This run uses the IHP SG13G2 PDK with a modified .lib file. The gates' delay, capacitance and power values were changed, so the results differ from those of the original IHP SG13G2. The other PDK files (.lef, .gds, wire RC) are unchanged.

===== config.mk =====
export PLATFORM = ihp-sg13g2
export DESIGN_NAME = clock_sequencer
export DESIGN_NICKNAME = d
export VERILOG_FILES = /design/src/rtl/clock_sequencer_pkg.sv /design/src/rtl/clock_sequencer_phase_counter.sv /design/src/rtl/clock_sequencer.sv
export SDC_FILE = /design/constraint.sdc
export NUM_CORES = 1
export LEC_CHECK = 0
export BUFFER_PORTS_ARGS = -buffer_cell sg13g2_buf_2
export CAP_MARGIN = 40
export CORE_AREA = 18 18 81 84
export DETAILED_ROUTE_END_ITERATION = 6
export DIE_AREA = 0 0 99 102
export LIB_FILES = /design/modified/sg13g2_stdcell_typ_1p20V_25C.lib
export PLACE_DENSITY_LB_ADDON = 0.12
export SYNTH_ARGS = -nofsm -noshare
export SYNTH_HDL_FRONTEND = slang
export SYNTH_HIERARCHICAL = 1
export SYNTH_SLANG_ARGS = --single-unit
export TNS_END_PERCENT = 100

===== constraint.sdc =====
create_clock -name clk -period 1.8 [get_ports clk]
set_clock_uncertainty 0.1 [all_clocks]
set_input_delay 0.18 -clock clk [delete_from_list [all_inputs] [get_ports clk]]
set_output_delay 0.18 -clock clk [all_outputs]
set_load 0.005 [all_outputs]

===== src/rtl/clock_sequencer_pkg.sv =====
// clock_sequencer_pkg: shared widths, default tap masks and parameter legality
// checks for the clock-enable sequencer.
`default_nettype none

package clock_sequencer_pkg;

  localparam logic [11:0] TAP_6M = 12'hAAA;
  localparam logic [11:0] TAP_4M = 12'h249;

  localparam logic [0:0] c_ST_RUN  = 1'b0;
  localparam logic [0:0] c_ST_HELD = 1'b1;

  function automatic int pw(input int phases);
    return $clog2(phases);
  endfunction

  function automatic bit cfg_ok(input int phases, input int q_ph, input int e_ph,
                                input int qn_ph, input int en_ph, input int hold_ph,
                                input int reset_ph, input int max_stretch);
    bit ok;
    ok = (phases >= 4) && (max_stretch >= 1);
    ok = ok && (hold_ph != q_ph) && (hold_ph != e_ph) &&
         (hold_ph != qn_ph) && (hold_ph != en_ph);
    ok = ok && (q_ph >= 0) && (q_ph < phases) && (e_ph >= 0) && (e_ph < phases);
    ok = ok && (qn_ph >= 0) && (qn_ph < phases) && (en_ph >= 0) && (en_ph < phases);
    ok = ok && (hold_ph >= 0) && (hold_ph < phases);
    ok = ok && (reset_ph >= 0) && (reset_ph < phases);
    return ok;
  endfunction

endpackage

`default_nettype wire


===== src/rtl/clock_sequencer_phase_counter.sv =====
// phase_counter: modulo-PHASES counter with an advance enable and async reset.
`default_nettype none

module phase_counter
  import clock_sequencer_pkg::*;
#(
  parameter int PHASES      = 12,
  parameter int RESET_PHASE = 3
)(
  input  logic                  clk,
  input  logic                  rst,
  input  logic                  advance,
  output logic [pw(PHASES)-1:0] phase
);

  localparam int c_pw = pw(PHASES);

  always_ff @(posedge clk or posedge rst) begin
    if (rst) begin
      phase <= c_pw'(RESET_PHASE);
    end else if (advance) begin
      phase <= (phase == c_pw'(PHASES - 1)) ? '0 : phase + c_pw'(1);
    end
  end

endmodule

`default_nettype wire


===== src/rtl/clock_sequencer.sv =====
// clock_sequencer: free-running tap enables plus a stallable 6809 Q/E phase
// generator whose E-high interval can be stretched in whole CPU cycles.
`default_nettype none

module clock_sequencer
  import clock_sequencer_pkg::*;
#(
  parameter int                        PHASES      = 12,
  parameter int                        N_TAP       = 2,
  parameter logic [N_TAP*PHASES-1:0]   TAP_MASK    = {TAP_4M, TAP_6M},
  parameter int                        Q_PHASE     = 0,
  parameter int                        E_PHASE     = 3,
  parameter int                        QN_PHASE    = 6,
  parameter int                        EN_PHASE    = 9,
  parameter int                        HOLD_PHASE  = 8,
  parameter int                        RESET_PHASE = 3,
  parameter int                        MAX_STRETCH = 4
)(
  input  logic                  clk,
  input  logic                  rst,
  input  logic                  stretch_req,
  output logic [N_TAP-1:0]      en_tap,
  output logic                  en_q,
  output logic                  en_e,
  output logic                  en_q_n,
  output logic                  en_e_n,
  output logic                  q_level,
  output logic                  e_level,
  output logic                  stretched,
  output logic                  stretch_timeout,
  output logic [pw(PHASES)-1:0] free_phase,
  output logic [pw(PHASES)-1:0] cpu_phase
);

  localparam int c_pw   = pw(PHASES);
  localparam int c_span = 1 << c_pw;
  localparam int c_lw   = $clog2(MAX_STRETCH + 1);

  localparam logic [c_pw-1:0] c_q_ph    = c_pw'(Q_PHASE);
  localparam logic [c_pw-1:0] c_e_ph    = c_pw'(E_PHASE);
  localparam logic [c_pw-1:0] c_qn_ph   = c_pw'(QN_PHASE);
  localparam logic [c_pw-1:0] c_en_ph   = c_pw'(EN_PHASE);
  localparam logic [c_pw-1:0] c_hold_ph = c_pw'(HOLD_PHASE);
  localparam logic [c_lw-1:0] c_last_lap = c_lw'(MAX_STRETCH - 1);

  if (!cfg_ok(PHASES, Q_PHASE, E_PHASE, QN_PHASE, EN_PHASE, HOLD_PHASE,
              RESET_PHASE, MAX_STRETCH)) begin : g_bad_cfg
    $error("clock_sequencer: illegal parameter combination");
  end

  logic [0:0]       r_state;
  logic [0:0]       w_state_nxt;
  logic [c_lw-1:0]  r_laps;
  logic [c_lw-1:0]  w_laps_nxt;
  logic             w_cpu_adv;
  logic             w_timeout;
  logic             w_entry;
  logic             w_lap_pt;
  logic             w_release;
  logic [N_TAP-1:0] w_tap;

  logic [N_TAP-1:0] r_tap;
  logic             r_en_q, r_en_e, r_en_q_n, r_en_e_n;
  logic             r_q_level, r_e_level, r_timeout;

  phase_counter #(.PHASES(PHASES), .RESET_PHASE(RESET_PHASE)) u_free_cnt (
    .clk     (clk),
    .rst     (rst),
    .advance (1'b1),
    .phase   (free_phase)
  );

  phase_counter #(.PHASES(PHASES), .RESET_PHASE(RESET_PHASE)) u_cpu_cnt (
    .clk     (clk),
    .rst     (rst),
    .advance (w_cpu_adv),
    .phase   (cpu_phase)
  );

  // A lap point is where the free counter laps back to the held phase, so a
  // release always realigns the two counters.
  assign w_entry   = (r_state == c_ST_RUN) && (cpu_phase == c_hold_ph) && stretch_req;
  assign w_lap_pt  = (r_state == c_ST_HELD) && (free_phase == c_hold_ph);
  assign w_release = w_lap_pt && (!stretch_req || (r_laps == c_last_lap));

  always_ff @(posedge clk or posedge rst) begin
    if (rst) begin
      r_state <= c_ST_RUN;
    end else begin
      r_state <= w_state_nxt;
    end
  end

  always_comb begin
    w_state_nxt = r_state;
    case (r_state)
      c_ST_RUN:  if (w_entry)   w_state_nxt = c_ST_HELD;
      c_ST_HELD: if (w_release) w_state_nxt = c_ST_RUN;
      default:                  w_state_nxt = c_ST_RUN;
    endcase
  end

  always_comb begin
    w_cpu_adv  = 1'b1;
    w_timeout  = 1'b0;
    w_laps_nxt = r_laps;
    case (r_state)
      c_ST_RUN: begin
        if (w_entry) begin
          w_cpu_adv  = 1'b0;
          w_laps_nxt = '0;
        end
      end
      c_ST_HELD: begin
        w_cpu_adv = w_release;
        w_timeout = w_release && stretch_req;
        if (w_lap_pt && !w_release) w_laps_nxt = r_laps + c_lw'(1);
      end
      default: w_cpu_adv = 1'b1;
    endcase
  end

  for (genvar i = 0; i < N_TAP; i++) begin : g_tap
    localparam logic [c_span-1:0] c_mask = c_span'(TAP_MASK[i*PHASES +: PHASES]);
    assign w_tap[i] = c_mask[free_phase];
  end

  always_ff @(posedge clk or posedge rst) begin
    if (rst) begin
      r_laps    <= '0;
      r_tap     <= '0;
      r_en_q    <= 1'b0;
      r_en_e    <= 1'b0;
      r_en_q_n  <= 1'b0;
      r_en_e_n  <= 1'b0;
      r_q_level <= 1'b0;
      r_e_level <= 1'b0;
      r_timeout <= 1'b0;
    end else begin
      r_laps    <= w_laps_nxt;
      r_tap     <= w_tap;
      r_en_q    <= (cpu_phase == c_q_ph);
      r_en_e    <= (cpu_phase == c_e_ph);
      r_en_q_n  <= (cpu_phase == c_qn_ph);
      r_en_e_n  <= (cpu_phase == c_en_ph);
      r_q_level <= r_en_q ? 1'b1 : (r_en_q_n ? 1'b0 : r_q_level);
      r_e_level <= r_en_e ? 1'b1 : (r_en_e_n ? 1'b0 : r_e_level);
      r_timeout <= w_timeout;
    end
  end

  assign en_tap          = r_tap;
  assign en_q            = r_en_q;
  assign en_e            = r_en_e;
  assign en_q_n          = r_en_q_n;
  assign en_e_n          = r_en_e_n;
  assign q_level         = r_q_level;
  assign e_level         = r_e_level;
  assign stretched       = (r_state == c_ST_HELD);
  assign stretch_timeout = r_timeout;

endmodule

`default_nettype wire


===== ihp-sg13g2_excerpts/config.mk =====
# Excerpt of ihp-sg13g2/config.mk
# The design's config.mk overrides what is set with ?=.
export DONT_USE_CELLS += \
sg13g2_lgcp_1 \
sg13g2_sighold \
sg13g2_slgcp_1 \
sg13g2_dfrbp_2
export IO_PLACER_V ?= Metal2
export IO_PLACER_H ?= Metal3
export MIN_ROUTING_LAYER    ?= Metal2
export MAX_ROUTING_LAYER    ?= Metal5

===== ihp-sg13g2_excerpts/tech.lef =====
# Excerpt of ihp-sg13g2/lef/sg13g2_tech.lef
LAYER Metal1
  TYPE ROUTING ;
  DIRECTION HORIZONTAL ;
  PITCH 0.42 ;
  WIDTH 0.16 ;
END Metal1
LAYER Metal2
  TYPE ROUTING ;
  DIRECTION VERTICAL ;
  PITCH 0.48 ;
  WIDTH 0.20 ;
END Metal2
LAYER Metal3
  TYPE ROUTING ;
  DIRECTION HORIZONTAL ;
  PITCH 0.42 ;
  WIDTH 0.20 ;
END Metal3
LAYER Metal4
  TYPE ROUTING ;
  DIRECTION VERTICAL ;
  PITCH 0.48 ;
  WIDTH 0.20 ;
END Metal4
LAYER Metal5
  TYPE ROUTING ;
  DIRECTION HORIZONTAL ;
  PITCH 0.42 ;
  WIDTH 0.20 ;
END Metal5
# Excerpt of ihp-sg13g2/lef/sg13g2_stdcell.lef
SITE CoreSite
  CLASS CORE ;
  SIZE 0.48 BY 3.78 ;
END CoreSite

===== ihp-sg13g2_excerpts/setRC.tcl =====
# Excerpt of ihp-sg13g2/setRC.tcl
# kohm/um and pF/um, for estimates until the routed wires are extracted.
set_layer_rc -layer Metal2 -resistance 2.53519E-03 -capacitance 1.69121E-04
set_layer_rc -layer Metal3 -resistance 1.54329E-03 -capacitance 1.82832E-04
set_layer_rc -layer Metal4 -resistance 6.31424E-04 -capacitance 1.66454E-04
set_layer_rc -layer Metal5 -resistance 6.84051E-04 -capacitance 8.57431E-05
set_wire_rc -signal -resistance 2.07259E-03 -capacitance 1.73072E-04
set_wire_rc -clock -resistance 2.48603E-03 -capacitance 1.44812E-04

===== ihp-sg13g2_excerpts/modified/cells.lib =====
/* modified .lib: these are not the original PDK's values */
/* Excerpt of the modified library that the flow read. Cells: for some kinds of gate, the type with
   the most total area after synthesis of run 1. It also covers part of the worst setup path after
   synthesis of run 1. Some of that path's arcs have their delay table, with only the index points
   near the path's slews and loads. Of an arc's conditions, only those that set its delay on the
   path are kept. The other tables are samples, cut to their first index points. Other cells,
   attributes and tables are omitted. */
/* /design/modified/sg13g2_stdcell_typ_1p20V_25C.lib (modified) */
library (sg13g2_stdcell_typ_1p20V_25C) {
  delay_model : table_lookup;
  capacitive_load_unit (1,pf);
  leakage_power_unit : "1pW";
  time_unit : "1ns";
  voltage_unit : "1V";
  input_threshold_pct_fall : 50;
  input_threshold_pct_rise : 50;
  nom_voltage : 1.2;
  output_threshold_pct_fall : 50;
  output_threshold_pct_rise : 50;
  slew_lower_threshold_pct_fall : 20;
  slew_lower_threshold_pct_rise : 20;
  slew_upper_threshold_pct_fall : 80;
  slew_upper_threshold_pct_rise : 80;
  power_lut_template (POWER_7x7ds1) {
    variable_1 : input_transition_time;
    variable_2 : total_output_net_capacitance;
  }
  lu_table_template (TIMING_DELAY_7x7ds1) {
    variable_1 : input_net_transition;
    variable_2 : total_output_net_capacitance;
  }
  power_lut_template (passive_POWER_7x1ds1) {
    variable_1 : input_transition_time;
  }
  cell (sg13g2_a21o_1) {
    area : 12.7008;
    cell_leakage_power : 188.372;
    pin (X) {
      direction : "output";
      function : "((A1*A2)+B1)";
    }
    pin (A1) {
      direction : "input";
      capacitance : 0.00225559;
    }
    pin (A2) {
      direction : "input";
      capacitance : 0.00233009;
    }
    pin (B1) {
      direction : "input";
      capacitance : 0.00218425;
    }
  }
  cell (sg13g2_a21oi_1) {
    area : 9.072;
    pin (Y) {
      direction : "output";
      function : "!((A1*A2)+B1)";
      timing () {
        related_pin : "A2";
        timing_sense : negative_unate;
        timing_type : combinational;
        cell_rise (TIMING_DELAY_7x7ds1) {
          index_1 ("0.0186, 0.0966");
          index_2 ("0.001, 0.0234, 0.039");
          values ( \
            "0.0505499, 0.171535, 0.254654", \
            "0.0764745, 0.202066, 0.285315" \
          );
        }
      }
    }
    pin (A1) {
      direction : "input";
      capacitance : 0.00250155;
    }
    pin (A2) {
      direction : "input";
      capacitance : 0.00253108;
    }
    pin (B1) {
      direction : "input";
      capacitance : 0.00238898;
    }
  }
  cell (sg13g2_and2_1) {
    area : 9.072;
    cell_leakage_power : 92.1987;
    pin (X) {
      direction : "output";
      function : "(A*B)";
      timing () {
        related_pin : "A";
        timing_sense : positive_unate;
        timing_type : combinational;
        cell_rise (TIMING_DELAY_7x7ds1) {
          index_1 ("0.0186, 0.0966, 0.174");
          index_2 ("0.001, 0.0234, 0.039");
          values ( \
            "0.0855238, 0.174256, 0.230633", \
            "0.127048, 0.217036, 0.273315", \
            "0.154298, 0.245352, 0.301922" \
          );
        }
      }
    }
    pin (A) {
      direction : "input";
      capacitance : 0.00239001;
    }
    pin (B) {
      direction : "input";
      capacitance : 0.00238395;
    }
  }
  cell (sg13g2_dfrbpq_1) {
    area : 48.9888;
    cell_leakage_power : 367.572;
    pin (Q) {
      direction : "output";
      function : "IQ";
      timing () {
        related_pin : "CLK";
        timing_sense : non_unate;
        timing_type : rising_edge;
        cell_rise (TIMING_DELAY_7x7ds1) {
          index_1 ("0.0186, 0.0966");
          index_2 ("0.001, 0.0234");
          values ( \
            "0.143807, 0.203832", \
            "0.178372, 0.238926" \
          );
        }
      }
    }
    pin (CLK) {
      direction : "input";
      capacitance : 0.00282507;
      internal_power () {
        rise_power (passive_POWER_7x1ds1) {
          index_1 ("0.0186, 0.0966");
          values ( \
            "0.00994212, 0.00959445" \
          );
        }
      }
    }
    pin (D) {
      direction : "input";
      capacitance : 0.00144801;
    }
    pin (RESET_B) {
      direction : "input";
      capacitance : 0.00518839;
    }
    ff (IQ,IQN) {
      clear : "RESET_B'";
      clocked_on : "CLK";
      next_state : "D";
    }
  }
  cell (sg13g2_inv_1) {
    area : 5.4432;
    cell_leakage_power : 73.7137;
    pin (Y) {
      direction : "output";
      function : "!(A)";
      timing () {
        related_pin : "A";
        timing_sense : negative_unate;
        timing_type : combinational;
        cell_fall (TIMING_DELAY_7x7ds1) {
          index_1 ("0.0186, 0.0966, 0.174");
          index_2 ("0.001, 0.0234, 0.039");
          values ( \
            "0.020878, 0.0757556, 0.111938", \
            "0.0416684, 0.123743, 0.163256", \
            "0.0529271, 0.15949, 0.205981" \
          );
        }
      }
      internal_power () {
        related_pin : "A";
        rise_power (POWER_7x7ds1) {
          index_1 ("0.0186, 0.0966, 0.174");
          index_2 ("0.001, 0.0234");
          values ( \
            "0.00189796, 0.00244066", \
            "0.0018974, 0.00213856", \
            "0.00212675, 0.00206894" \
          );
        }
      }
    }
    pin (A) {
      direction : "input";
      capacitance : 0.00246601;
    }
  }
  cell (sg13g2_mux2_1) {
    area : 18.144;
    cell_leakage_power : 160.12;
    pin (X) {
      direction : "output";
      function : "(!S*A0)+(S*A1)";
      timing () {
        related_pin : "S";
        timing_sense : negative_unate;
        timing_type : combinational;
        when : "(A0 * !A1)";
        cell_fall (TIMING_DELAY_7x7ds1) {
          index_1 ("0.0186, 0.0966");
          index_2 ("0.001, 0.0234, 0.039");
          values ( \
            "0.148309, 0.219012, 0.257668", \
            "0.184031, 0.254657, 0.293443" \
          );
        }
      }
      internal_power () {
        related_pin : "S";
        rise_power (POWER_7x7ds1) {
          index_1 ("0.0186, 0.0966, 0.174");
          index_2 ("0.001, 0.0234, 0.039");
          values ( \
            "0.0109829, 0.0114434, 0.0114767", \
            "0.0108724, 0.0113095, 0.0113802", \
            "0.0108346, 0.0111861, 0.0112607" \
          );
        }
      }
    }
    pin (A0) {
      direction : "input";
      capacitance : 0.00244688;
    }
    pin (A1) {
      direction : "input";
      capacitance : 0.00253846;
    }
    pin (S) {
      direction : "input";
      capacitance : 0.00444427;
    }
  }
  cell (sg13g2_nand2b_2) {
    area : 14.5152;
    pin (Y) {
      direction : "output";
      function : "!(!A_N*B)";
      timing () {
        related_pin : "B";
        timing_sense : negative_unate;
        timing_type : combinational;
        cell_fall (TIMING_DELAY_7x7ds1) {
          index_1 ("0.0966, 0.174");
          index_2 ("0.001, 0.0468, 0.078");
          values ( \
            "0.0504903, 0.177191, 0.247365", \
            "0.0626531, 0.214505, 0.288953" \
          );
        }
      }
    }
    pin (A_N) {
      direction : "input";
      capacitance : 0.00217768;
    }
    pin (B) {
      direction : "input";
      capacitance : 0.0055595;
    }
  }
  cell (sg13g2_nand3b_1) {
    area : 12.7008;
    cell_leakage_power : 142.595;
    pin (Y) {
      direction : "output";
      function : "!(!A_N*B*C)";
    }
    pin (A_N) {
      direction : "input";
      capacitance : 0.00220033;
    }
    pin (B) {
      direction : "input";
      capacitance : 0.00294336;
    }
    pin (C) {
      direction : "input";
      capacitance : 0.00295994;
    }
  }
  cell (sg13g2_nor2_1) {
    area : 7.2576;
    cell_leakage_power : 53.9003;
    pin (Y) {
      direction : "output";
      function : "!(A+B)";
    }
    pin (A) {
      direction : "input";
      capacitance : 0.00331434;
    }
    pin (B) {
      direction : "input";
      capacitance : 0.00318178;
    }
  }
  cell (sg13g2_nor2_2) {
    area : 10.8864;
    pin (Y) {
      direction : "output";
      function : "!(A+B)";
      timing () {
        related_pin : "B";
        timing_sense : negative_unate;
        timing_type : combinational;
        cell_rise (TIMING_DELAY_7x7ds1) {
          index_1 ("0.0186, 0.0966");
          index_2 ("0.001, 0.0234, 0.039");
          values ( \
            "0.0264018, 0.0844196, 0.123229", \
            "0.0438472, 0.113256, 0.152936" \
          );
        }
      }
    }
    pin (A) {
      direction : "input";
      capacitance : 0.00632562;
    }
    pin (B) {
      direction : "input";
      capacitance : 0.00610871;
    }
  }
  cell (sg13g2_o21ai_1) {
    area : 9.072;
    cell_leakage_power : 108.91;
    pin (Y) {
      direction : "output";
      function : "!((A1+A2)*B1)";
      timing () {
        related_pin : "A1";
        timing_sense : negative_unate;
        timing_type : combinational;
        cell_rise (TIMING_DELAY_7x7ds1) {
          index_1 ("0.0186, 0.0966");
          index_2 ("0.001, 0.0234");
          values ( \
            "0.082215, 0.275061", \
            "0.117278, 0.314919" \
          );
        }
      }
    }
    pin (A1) {
      direction : "input";
      capacitance : 0.00364127;
    }
    pin (A2) {
      direction : "input";
      capacitance : 0.00360785;
    }
    pin (B1) {
      direction : "input";
      capacitance : 0.0034664;
    }
  }
  cell (sg13g2_or2_1) {
    area : 9.072;
    pin (X) {
      direction : "output";
      function : "(A+B)";
      timing () {
        related_pin : "B";
        timing_sense : positive_unate;
        timing_type : combinational;
        cell_fall (TIMING_DELAY_7x7ds1) {
          index_1 ("0.0186, 0.0966");
          index_2 ("0.001, 0.0234");
          values ( \
            "0.0997789, 0.174922", \
            "0.136853, 0.213" \
          );
        }
      }
    }
    pin (A) {
      direction : "input";
      capacitance : 0.00239469;
    }
    pin (B) {
      direction : "input";
      capacitance : 0.00222821;
    }
  }
  cell (sg13g2_or3_1) {
    area : 12.7008;
    cell_leakage_power : 92.6615;
    pin (X) {
      direction : "output";
      function : "(A+B+C)";
    }
    pin (A) {
      direction : "input";
      capacitance : 0.0025164;
    }
    pin (B) {
      direction : "input";
      capacitance : 0.0024518;
    }
    pin (C) {
      direction : "input";
      capacitance : 0.00233099;
    }
  }
  cell (sg13g2_tiehi) {
    area : 7.2576;
    cell_leakage_power : 55.7435;
    pin (L_HI) {
      direction : "output";
      function : "1";
    }
  }
  cell (sg13g2_xor2_1) {
    area : 14.5152;
    cell_leakage_power : 205.147;
    pin (X) {
      direction : "output";
      function : "(A^B)";
      timing () {
        related_pin : "A";
        timing_sense : non_unate;
        timing_type : combinational;
        cell_rise (TIMING_DELAY_7x7ds1) {
          index_1 ("0.0186, 0.0966");
          index_2 ("0.001, 0.0234, 0.039");
          values ( \
            "0.0528536, 0.1716, 0.25293", \
            "0.0786056, 0.20139, 0.282984" \
          );
        }
      }
    }
    pin (A) {
      direction : "input";
      capacitance : 0.00436641;
    }
    pin (B) {
      direction : "input";
      capacitance : 0.00390306;
    }
  }
}

The following results are with the modified .lib, not the original.
* The excerpt's cells in the synthesized netlist of run 1
** Instances and area
- dfrbpq_1 :: number 21, area of all instances 1028.8 µm²
- mux2_1 :: number 4, area of all instances 72.6 µm²
- inv_1 :: number 12, area of all instances 65.3 µm²
- a21o_1 :: number 5, area of all instances 63.5 µm²
- nand3b_1 :: number 5, area of all instances 63.5 µm²
- o21ai_1 :: number 5, area of all instances 45.4 µm²
- nor2_1 :: number 6, area of all instances 43.5 µm²
- xor2_1 :: number 3, area of all instances 43.5 µm²
- nand2b_2 :: number 2, area of all instances 29.0 µm²
- a21oi_1 :: number 3, area of all instances 27.2 µm²
- nor2_2 :: number 2, area of all instances 21.8 µm²
- and2_1 :: number 2, area of all instances 18.1 µm²
- or3_1 :: number 1, area of all instances 12.7 µm²
- or2_1 :: number 1, area of all instances 9.1 µm²
- tiehi :: number 1, area of all instances 7.3 µm²
- types not in the excerpt (8) :: number 18, area of all instances 176.0 µm²
- total :: number 91, area of all instances 1727.3 µm²

* Worst setup path after synthesis of run 1, arc by arc
No wires, ideal clock.
** Start of the path
- Path kind :: reg2reg
- Clock arrival at the launching flip-flop :: 0.0000 ns
** Arc by arc
- dfrbpq_1 :: pins CLK to Q, edge in and out rise to rise, input slew 0.0000 ns, output load 0.0131 pF, arc delay 0.1679 ns
- inv_1 :: pins A to Y, edge in and out rise to fall, input slew 0.0584 ns, output load 0.0161 pF, arc delay 0.0778 ns
- or2_1 :: pins B to X, edge in and out fall to fall, input slew 0.0642 ns, output load 0.0124 pF, arc delay 0.1598 ns
- nor2_1 :: pins A to Y, edge in and out fall to rise, input slew 0.0644 ns, output load 0.0054 pF, arc delay 0.0699 ns
- nand2_1 :: pins A to Y, edge in and out rise to fall, input slew 0.0700 ns, output load 0.0048 pF, arc delay 0.0656 ns
- a21oi_1 :: pins A2 to Y, edge in and out fall to rise, input slew 0.0505 ns, output load 0.0101 pF, arc delay 0.1109 ns
- nand2b_2 :: pins B to Y, edge in and out rise to fall, input slew 0.1048 ns, output load 0.0098 pF, arc delay 0.0766 ns
- nor2_2 :: pins B to Y, edge in and out fall to rise, input slew 0.0584 ns, output load 0.0090 pF, arc delay 0.0580 ns
- mux2_1 :: pins S to X, edge in and out rise to fall, input slew 0.0520 ns, output load 0.0015 pF, arc delay 0.1651 ns
** At the end point
- Arrival :: 0.9516 ns
- Required time :: 1.5869 ns
- Setup slack :: 0.6352 ns

The following results are with the modified .lib, not the original.
==> results of run 1 <==
per-stage QoR:
| stage | instance area [sq um] | setup slack (ns) | power [mW] | util (%) | instances |
|---|---|---|---|---|---|
| after floorplan | 1730 | 0.635 | 1.18 | - | 92 |
| after global placement | 1940 | 0.560 | 1.42 | 48.3 | 115 |
| after detailed placement | 1940 | 0.522 | 1.42 | 48.3 | 115 |
| after CTS | 2010 | 0.512 | 1.67 | 50.1 | 123 |
| after global routing | 2010 | 0.394 | 1.75 | 50.1 | 123 |
| final | 2010 | 0.528 | 1.65 | 50.1 | 123 |
per-layer routing:
metal   global-route usage (%)  wire length [um]
Metal4                       0                 3
Metal5                       0                 0
Metal3                    5.46               987
Metal2                    9.40              1440
cell families (layout without fill, tap and decap cells):
group / count (synthesis) / in the layout / share of synthesized area (%)
other cells: 1 / 2 / 0.420
simple gates: 35 / 35 / 20.0
compound gates: 13 / 13 / 7.88
xor+xnor: 5 / 5 / 4.20
mux: 4 / 4 / 4.20
flops: 21 / 21 / 59.6
buf+inv: 12 / 43 / 3.78
cells in the final DEF, fill, tap and decap left out:
cell / netlist / final
a21o_1: 5 / 5
a21oi_1: 3 / 3
and2_1: 2 / 2
and3_1: 1 / 1
and4_1: 1 / 1
buf_1: 0 / 3
buf_2: 0 / 28
dfrbpq_1: 21 / 21
inv_1: 12 / 12
mux2_1: 4 / 4
nand2_1: 6 / 6
nand2b_1: 1 / 1
nand2b_2: 2 / 2
nand3b_1: 5 / 5
nor2_1: 6 / 6
nor2_2: 2 / 2
nor2b_1: 2 / 2
nor3_1: 3 / 3
nor4_1: 2 / 2
o21ai_1: 5 / 5
or2_1: 1 / 1
or3_1: 1 / 1
tiehi: 1 / 2
xnor2_1: 2 / 2
xor2_1: 3 / 3
power groups by stage:
stage                     logic [mW]  registers (mW)  clock network [mW]
final                          0.531           0.875               0.242
after global routing           0.587           0.894               0.271
after CTS                      0.540           0.877               0.252
after detailed placement       0.535           0.888                   0
after global placement         0.532           0.883                   0
after floorplan                0.292           0.888                   0
critical path: stages, from the launching register on:
cell,delay (ns)
dfrbpq_1,0.20
inv_1,0.09
or2_1,0.17
nor2_1,0.08
nand2_1,0.08
a21oi_1,0.12
nand2b_2,0.08
nor2_2,0.07
mux2_1,0.17
final timing paths:
kind | startpoint | cells after the start | end
max in group asynchronous | rst | 3 | en_q
setup / recovery | u_free_cnt/phase[1] | 8 | u_cpu_cnt/phase[2]
min in group asynchronous | rst | 2 | u_free_cnt/phase[0]
hold reg to reg | u_cpu_cnt/phase[0] | 1 | u_cpu_cnt/phase[0]
setup reg to reg | u_free_cnt/phase[1] | 8 | u_cpu_cnt/phase[2]
hold / removal | u_cpu_cnt/phase[0] | 1 | u_cpu_cnt/phase[0]
registers in the layout, indices dropped and copies added, names as in the netlist:
| signal | count |
|---|---|
| en_q_n | 1 |
| e_level | 1 |
| u_cpu_cnt/phase | 4 |
| en_e_n | 1 |
| stretched | 1 |
| r_laps | 3 |
| en_e | 1 |
| stretch_timeout | 1 |
| q_level | 1 |
| en_tap | 2 |
| en_q | 1 |
| u_free_cnt/phase | 4 |
area by class of cell:
cell class,count,share of cell area [%]
multi-input combinational,57,31.1
tie,2,0.722
inverter,12,3.25
clock buffer,8,3.61
timing repair buffer,23,10.1
sequential,21,51.2
==> results.py, run 1 <==
metrics = {
    "run_status": {
        "status": "finished clean",
    },
    "synth": {
        "yosysMostFrequentCell": "dfrbpq_1",
        "synth_area_sq_um": 1730,
        "synth_top_area_cell": "dfrbpq_1",
        "synthFlopType": "dfrbpq_1",
        "yosys-top-cells-area": "dfrbpq_1 60%, mux2_1 4.2%, inv_1 3.8%, a21o_1 3.7%, nand3b_1 3.7%",
        "ys.warnings.count": 5,
        "synth_cells": 91,
        "syn_area_per_cell_sq_um": 19.0,
        "yosysUniqueCellTypes": 23,
        "synth-seq-cells": 21,
        "yosysSeqAreaShare_pct": 59.6,
        "synthTopCellsByCount": "21 x dfrbpq_1, 12 x inv_1, 6 x nand2_1, 6 x nor2_1",
        "yosysTopAreaCellShare_pct": 59.6,
    },
    "pwr": {
        "p_sw_mw": 0.396,
        "combPwrFrac_pct": 32.2,
        "intPower_mw": 1.25,
        "p_clk_share_pct": 14.7,
        "ir_worst_vdd_mv": 5.89,
        "leakage_nw": 123,
        "sequentialPowerShare_pct": 53.1,
        "p_per_area_nw_per_um2": 820,
        "swShare_pct": 24.0,
    },
    "clock_network": {
        "clk_pin_slew_ns": 0.05,
        "root_buffer": "buf_2",
        "clock_sinks": 21,
        "cts_inserted_buffers": 5,
        "post_cts_resized": 0,
        "htree_levels": 2,
        "cts_hold_buffers": 0,
        "cts_tree": "built",
        "clk_latency_ns": 0.16,
        "postCtsSetupBuffers": 0,
        "cts_max_path_buffers": 2,
    },
    "timing": {
        "holdWs_ns": 0.157,
        "tightest_slew_ns": 0.196,
        "grt_setup_unrepaired": "no",
        "post-route-min-period_ns": 1.27,
        "setup_viol": 0,
        "timing.fmax_ghz": 0.786,
        "final.setup.tns_ns": 0,
        "fin_crit_sh_pct": 70.7,
        "finalHoldViolCount": 0,
        "maxSlewHeadroom_pct": 92.2,
        "drv_fanout": 0,
        "slew_violations": 0,
    },
    "min_path": {
        "min_path_type": "flop to flop",
    },
    "route": {
        "drc": 0,
        "drt_iter0_drc": 21,
        "wire_per_inst_um": 19.8,
        "ant_nets": 0,
        "vias": 656,
        "drt_first_pass_iters": 4,
        "routed_wl_um": 2430,
        "vias_per_cell": 5.33,
    },
    "layout": {
        "drive_gt1_share_pct": 26.0,
        "multiInputGateArea_sq_um": 626,
        "fillCellCount": 240,
        "regArea_sq_um": 1030,
        "area_growth_pct": 16.4,
        "diodes": 0,
        "fin_nets": 125,
    },
    "die": {
        "taps": 0,
        "die_w_um": 99,
        "fp.dieArea_sq_um": 10100,
        "start_util_pct": 43.1,
        "coreArea_sq_um": 4010,
        "fp-row-count": 17,
        "die_height_um": 102,
        "num_io_pins": 21,
    },
    "flow_run": {
        "maxCapViolCount": 0,
    },
    "setup_path": {
        "worstPathRequired_ns": 1.76,
        "crit_type": "flop to flop",
        "critPathLaunchType": "flop",
        "crit_fanout": 5,
        "worstPathArrival_ns": 1.23,
        "r2r_slack_ns": 0.53,
        "cp-end-kind": "flop",
    },
    "global_route": {
        "grt_pass1_vias": 668,
        "grtUsageTotal_pct": 3.62,
        "grt_pass1_wl_um": 3840,
        "antenna_found_initial": 0,
        "grt_max_degree": 9,
        "grt-ovfl-total": 0,
    },
    "placement": {
        "io_buffers": 20,
        "dp_hpwl_um": 1850,
        "gp_congestion": 0.440,
    },
}
Note: power is estimated with default switching activity, not from simulation.
==> inputs of run 2 (changes only) <==
==> constraint.sdc (replaced) <==
create_clock -name clk -period 1.25 [get_ports clk]
set_clock_uncertainty 0.1 [all_clocks]
set_input_delay 0.125 -clock clk [delete_from_list [all_inputs] [get_ports clk]]
set_output_delay 0.125 -clock clk [all_outputs]
set_load 0.005 [all_outputs]
The following results are with the modified .lib, not the original.
==> run 2 against run 1 <==
Net effect:
- count of clock-buffer cells in the layout unchanged
- non-clock buffer count up 8
- worst hold slack worse by 0.055 ns
- final area up 3.5%
- largest power group unchanged
- critical path depth unchanged
- clock power up 45%
- setup slack worse by 0.42 ns
- die area unchanged
- wire length up 4.3%
==> results.py, run 2 (synthesis gave the netlist of run 1 again) <==
metrics = {
    "setup_path": {
        "cp-end-kind": "flop",
        "rr_worst_depth": 8,
        "critPathLaunchType": "flop",
        "crit_fanout": 3,
        "r2r-end": "u_cpu_cnt/phase[3]",
        "path_buf_inv": 1,
        "worst_path_largest_cell_delay_ns": 0.20,
        "r2r_slack_ns": 0.11,
        "path_depth": 8,
        "crit_path_cell_trace": "inv_1 > or2_1 > nor2_1 > nand2_2 > a21oi_2 > nand2b_2 > nor2_2 > mux2_1",
        "rr_startpoint": "u_free_cnt/phase[1]",
        "worstPathRequired_ns": 1.21,
        "worstPathArrival_ns": 1.10,
        "crit_type": "flop to flop",
        "crit_slowest_cell": "dfrbpq_1",
        "path_delay_family": "simple AND/OR/NAND/NOR gates",
    },
    "die": {
        "die_w_um": 99,
        "fp.dieArea_sq_um": 10100,
        "die_height_um": 102,
        "num_io_pins": 21,
        "coreArea_sq_um": 4010,
        "fp-row-count": 17,
        "start_util_pct": 43.1,
        "taps": 0,
    },
    "pwr": {
        "leakage_nw": 117,
        "ir_worst_vdd_mv": 7.75,
        "p_per_area_nw_per_um2": 1180,
        "power_mw": 2.45,
    },
    "timing": {
        "drv_fanout": 0,
        "worst_slack_ns": 0.113,
        "maxSlewHeadroom_pct": 91.9,
        "final.setup.tns_ns": 0,
        "grt_setup_unrepaired": "no",
        "slew_violations": 0,
        "finalHoldViolCount": 0,
        "fin_crit_sh_pct": 91.0,
        "post-route-min-period_ns": 1.14,
        "timing.fmax_ghz": 0.879,
        "tightest_slew_ns": 0.203,
        "setup_viol": 0,
    },
    "global_route": {
        "antenna_found_initial": 0,
        "grt-ovfl-total": 0,
        "grtUsageTotal_pct": 3.90,
        "grt_pass1_vias": 711,
        "grt_pass1_wl_um": 4230,
        "grt_max_degree": 9,
    },
    "placement": {
        "gp_congestion": 0.440,
        "io_buffers": 20,
        "pre_cts_slack_ns": 0.0824,
        "postPlaceCellArea_sq_um": 1990,
        "dp_hpwl_um": 1920,
    },
    "layout": {
        "area_growth_pct": 20.5,
        "fillCellCount": 251,
        "final_cell_mix": "28 x buf_2, 19 x dfrbpq_1, 12 x inv_1",
        "fin_nets": 133,
        "top_regs": "u_cpu_cnt/phase (4), u_free_cnt/phase (4), r_laps (3)",
        "layout_commonest_cell": "buf_2",
        "drive_gt1_share_pct": 27.5,
        "diodes": 0,
        "final_area_sq_um": 2080,
    },
    "flow_run": {
        "maxCapViolCount": 0,
    },
    "route": {
        "drc": 0,
        "drt_iter0_drc": 14,
        "drt_first_pass_iters": 4,
        "vias_per_cell": 5.14,
        "vias": 673,
        "wire_per_inst_um": 19.4,
        "wl_metal2_um": 1520,
        "routed_wl_um": 2540,
        "ant_nets": 0,
        "metal3_length_um": 1020,
        "dr_wl_metal4_um": 0,
    },
    "clock_network": {
        "clock_sinks": 21,
        "clk_latency_ns": 0.17,
        "cts_tree": "built",
        "clk_pin_slew_ns": 0.06,
        "cts_inserted_buffers": 5,
        "htree_levels": 2,
        "cts_hold_buffers": 0,
        "cts_max_path_buffers": 2,
        "root_buffer": "buf_2",
    },
    "min_path": {
        "min_path_type": "input pin to flop",
        "hp-start": "stretch_req",
        "hold_end": "stretch_timeout",
        "holdPathStages": 3,
    },
    "run_status": {
        "status": "finished clean",
    },
}
run 2: layout make-up:
class	count	area, sq um	area share [%]
Multi-Input combinational cell	57	635	30.5
Tie cell	2	14.5	0.697
Inverter	12	65.3	3.14
Sequential cell	21	1030	49.6
Timing Repair Buffer	31	261	12.6
Clock buffer	8	72.6	3.49
run 2: through the flow:
step                instances  hold WS, ns  utilization (%)
global placement          122        0.144             49.6
global route              131       0.0963             51.9
floorplan                  92        0.128                -
detailed placement        122        0.146             49.6
CTS                       130       0.0836             51.4
finish                    131        0.102             51.9
run 2: how the worst max path moves through the flow:
stage | end | from
5_1_grt | u_cpu_cnt/phase[2] | r_laps[1]
3_5_place_dp | u_cpu_cnt/phase[3] | u_free_cnt/phase[1]
3_3_place_gp | u_cpu_cnt/phase[2] | r_laps[0]
6_report | u_cpu_cnt/phase[3] | u_free_cnt/phase[1]
2_1_floorplan | u_cpu_cnt/phase[3] | u_free_cnt/phase[1]
4_1_cts | u_cpu_cnt/phase[3] | u_free_cnt/phase[1]
run 2: repair_timing:
action | 4_1_cts | 5_1_grt
endpoints found under the setup margin | 0 | 2
setup buffers | 0 | 1
gates resized for setup | 0 | 4
run 2: metal layers:
metal,vias to the layer above,global-route usage [%]
Metal1,390,-
Metal2,281,10.6
Metal3,2,5.54
Metal4,0,0
Metal5,-,0
run 2: report_power, final:
part           switching (mW)  internal (mW)
clock                   0.150          0.202
combinational           0.333          0.518
sequential              0.105           1.14
run 2: tightest hold or removal path, delay by kind of cell:
family | cells | cell delay, ns
simple gates | 2 | 0.15
buf+inv | 1 | 0.06
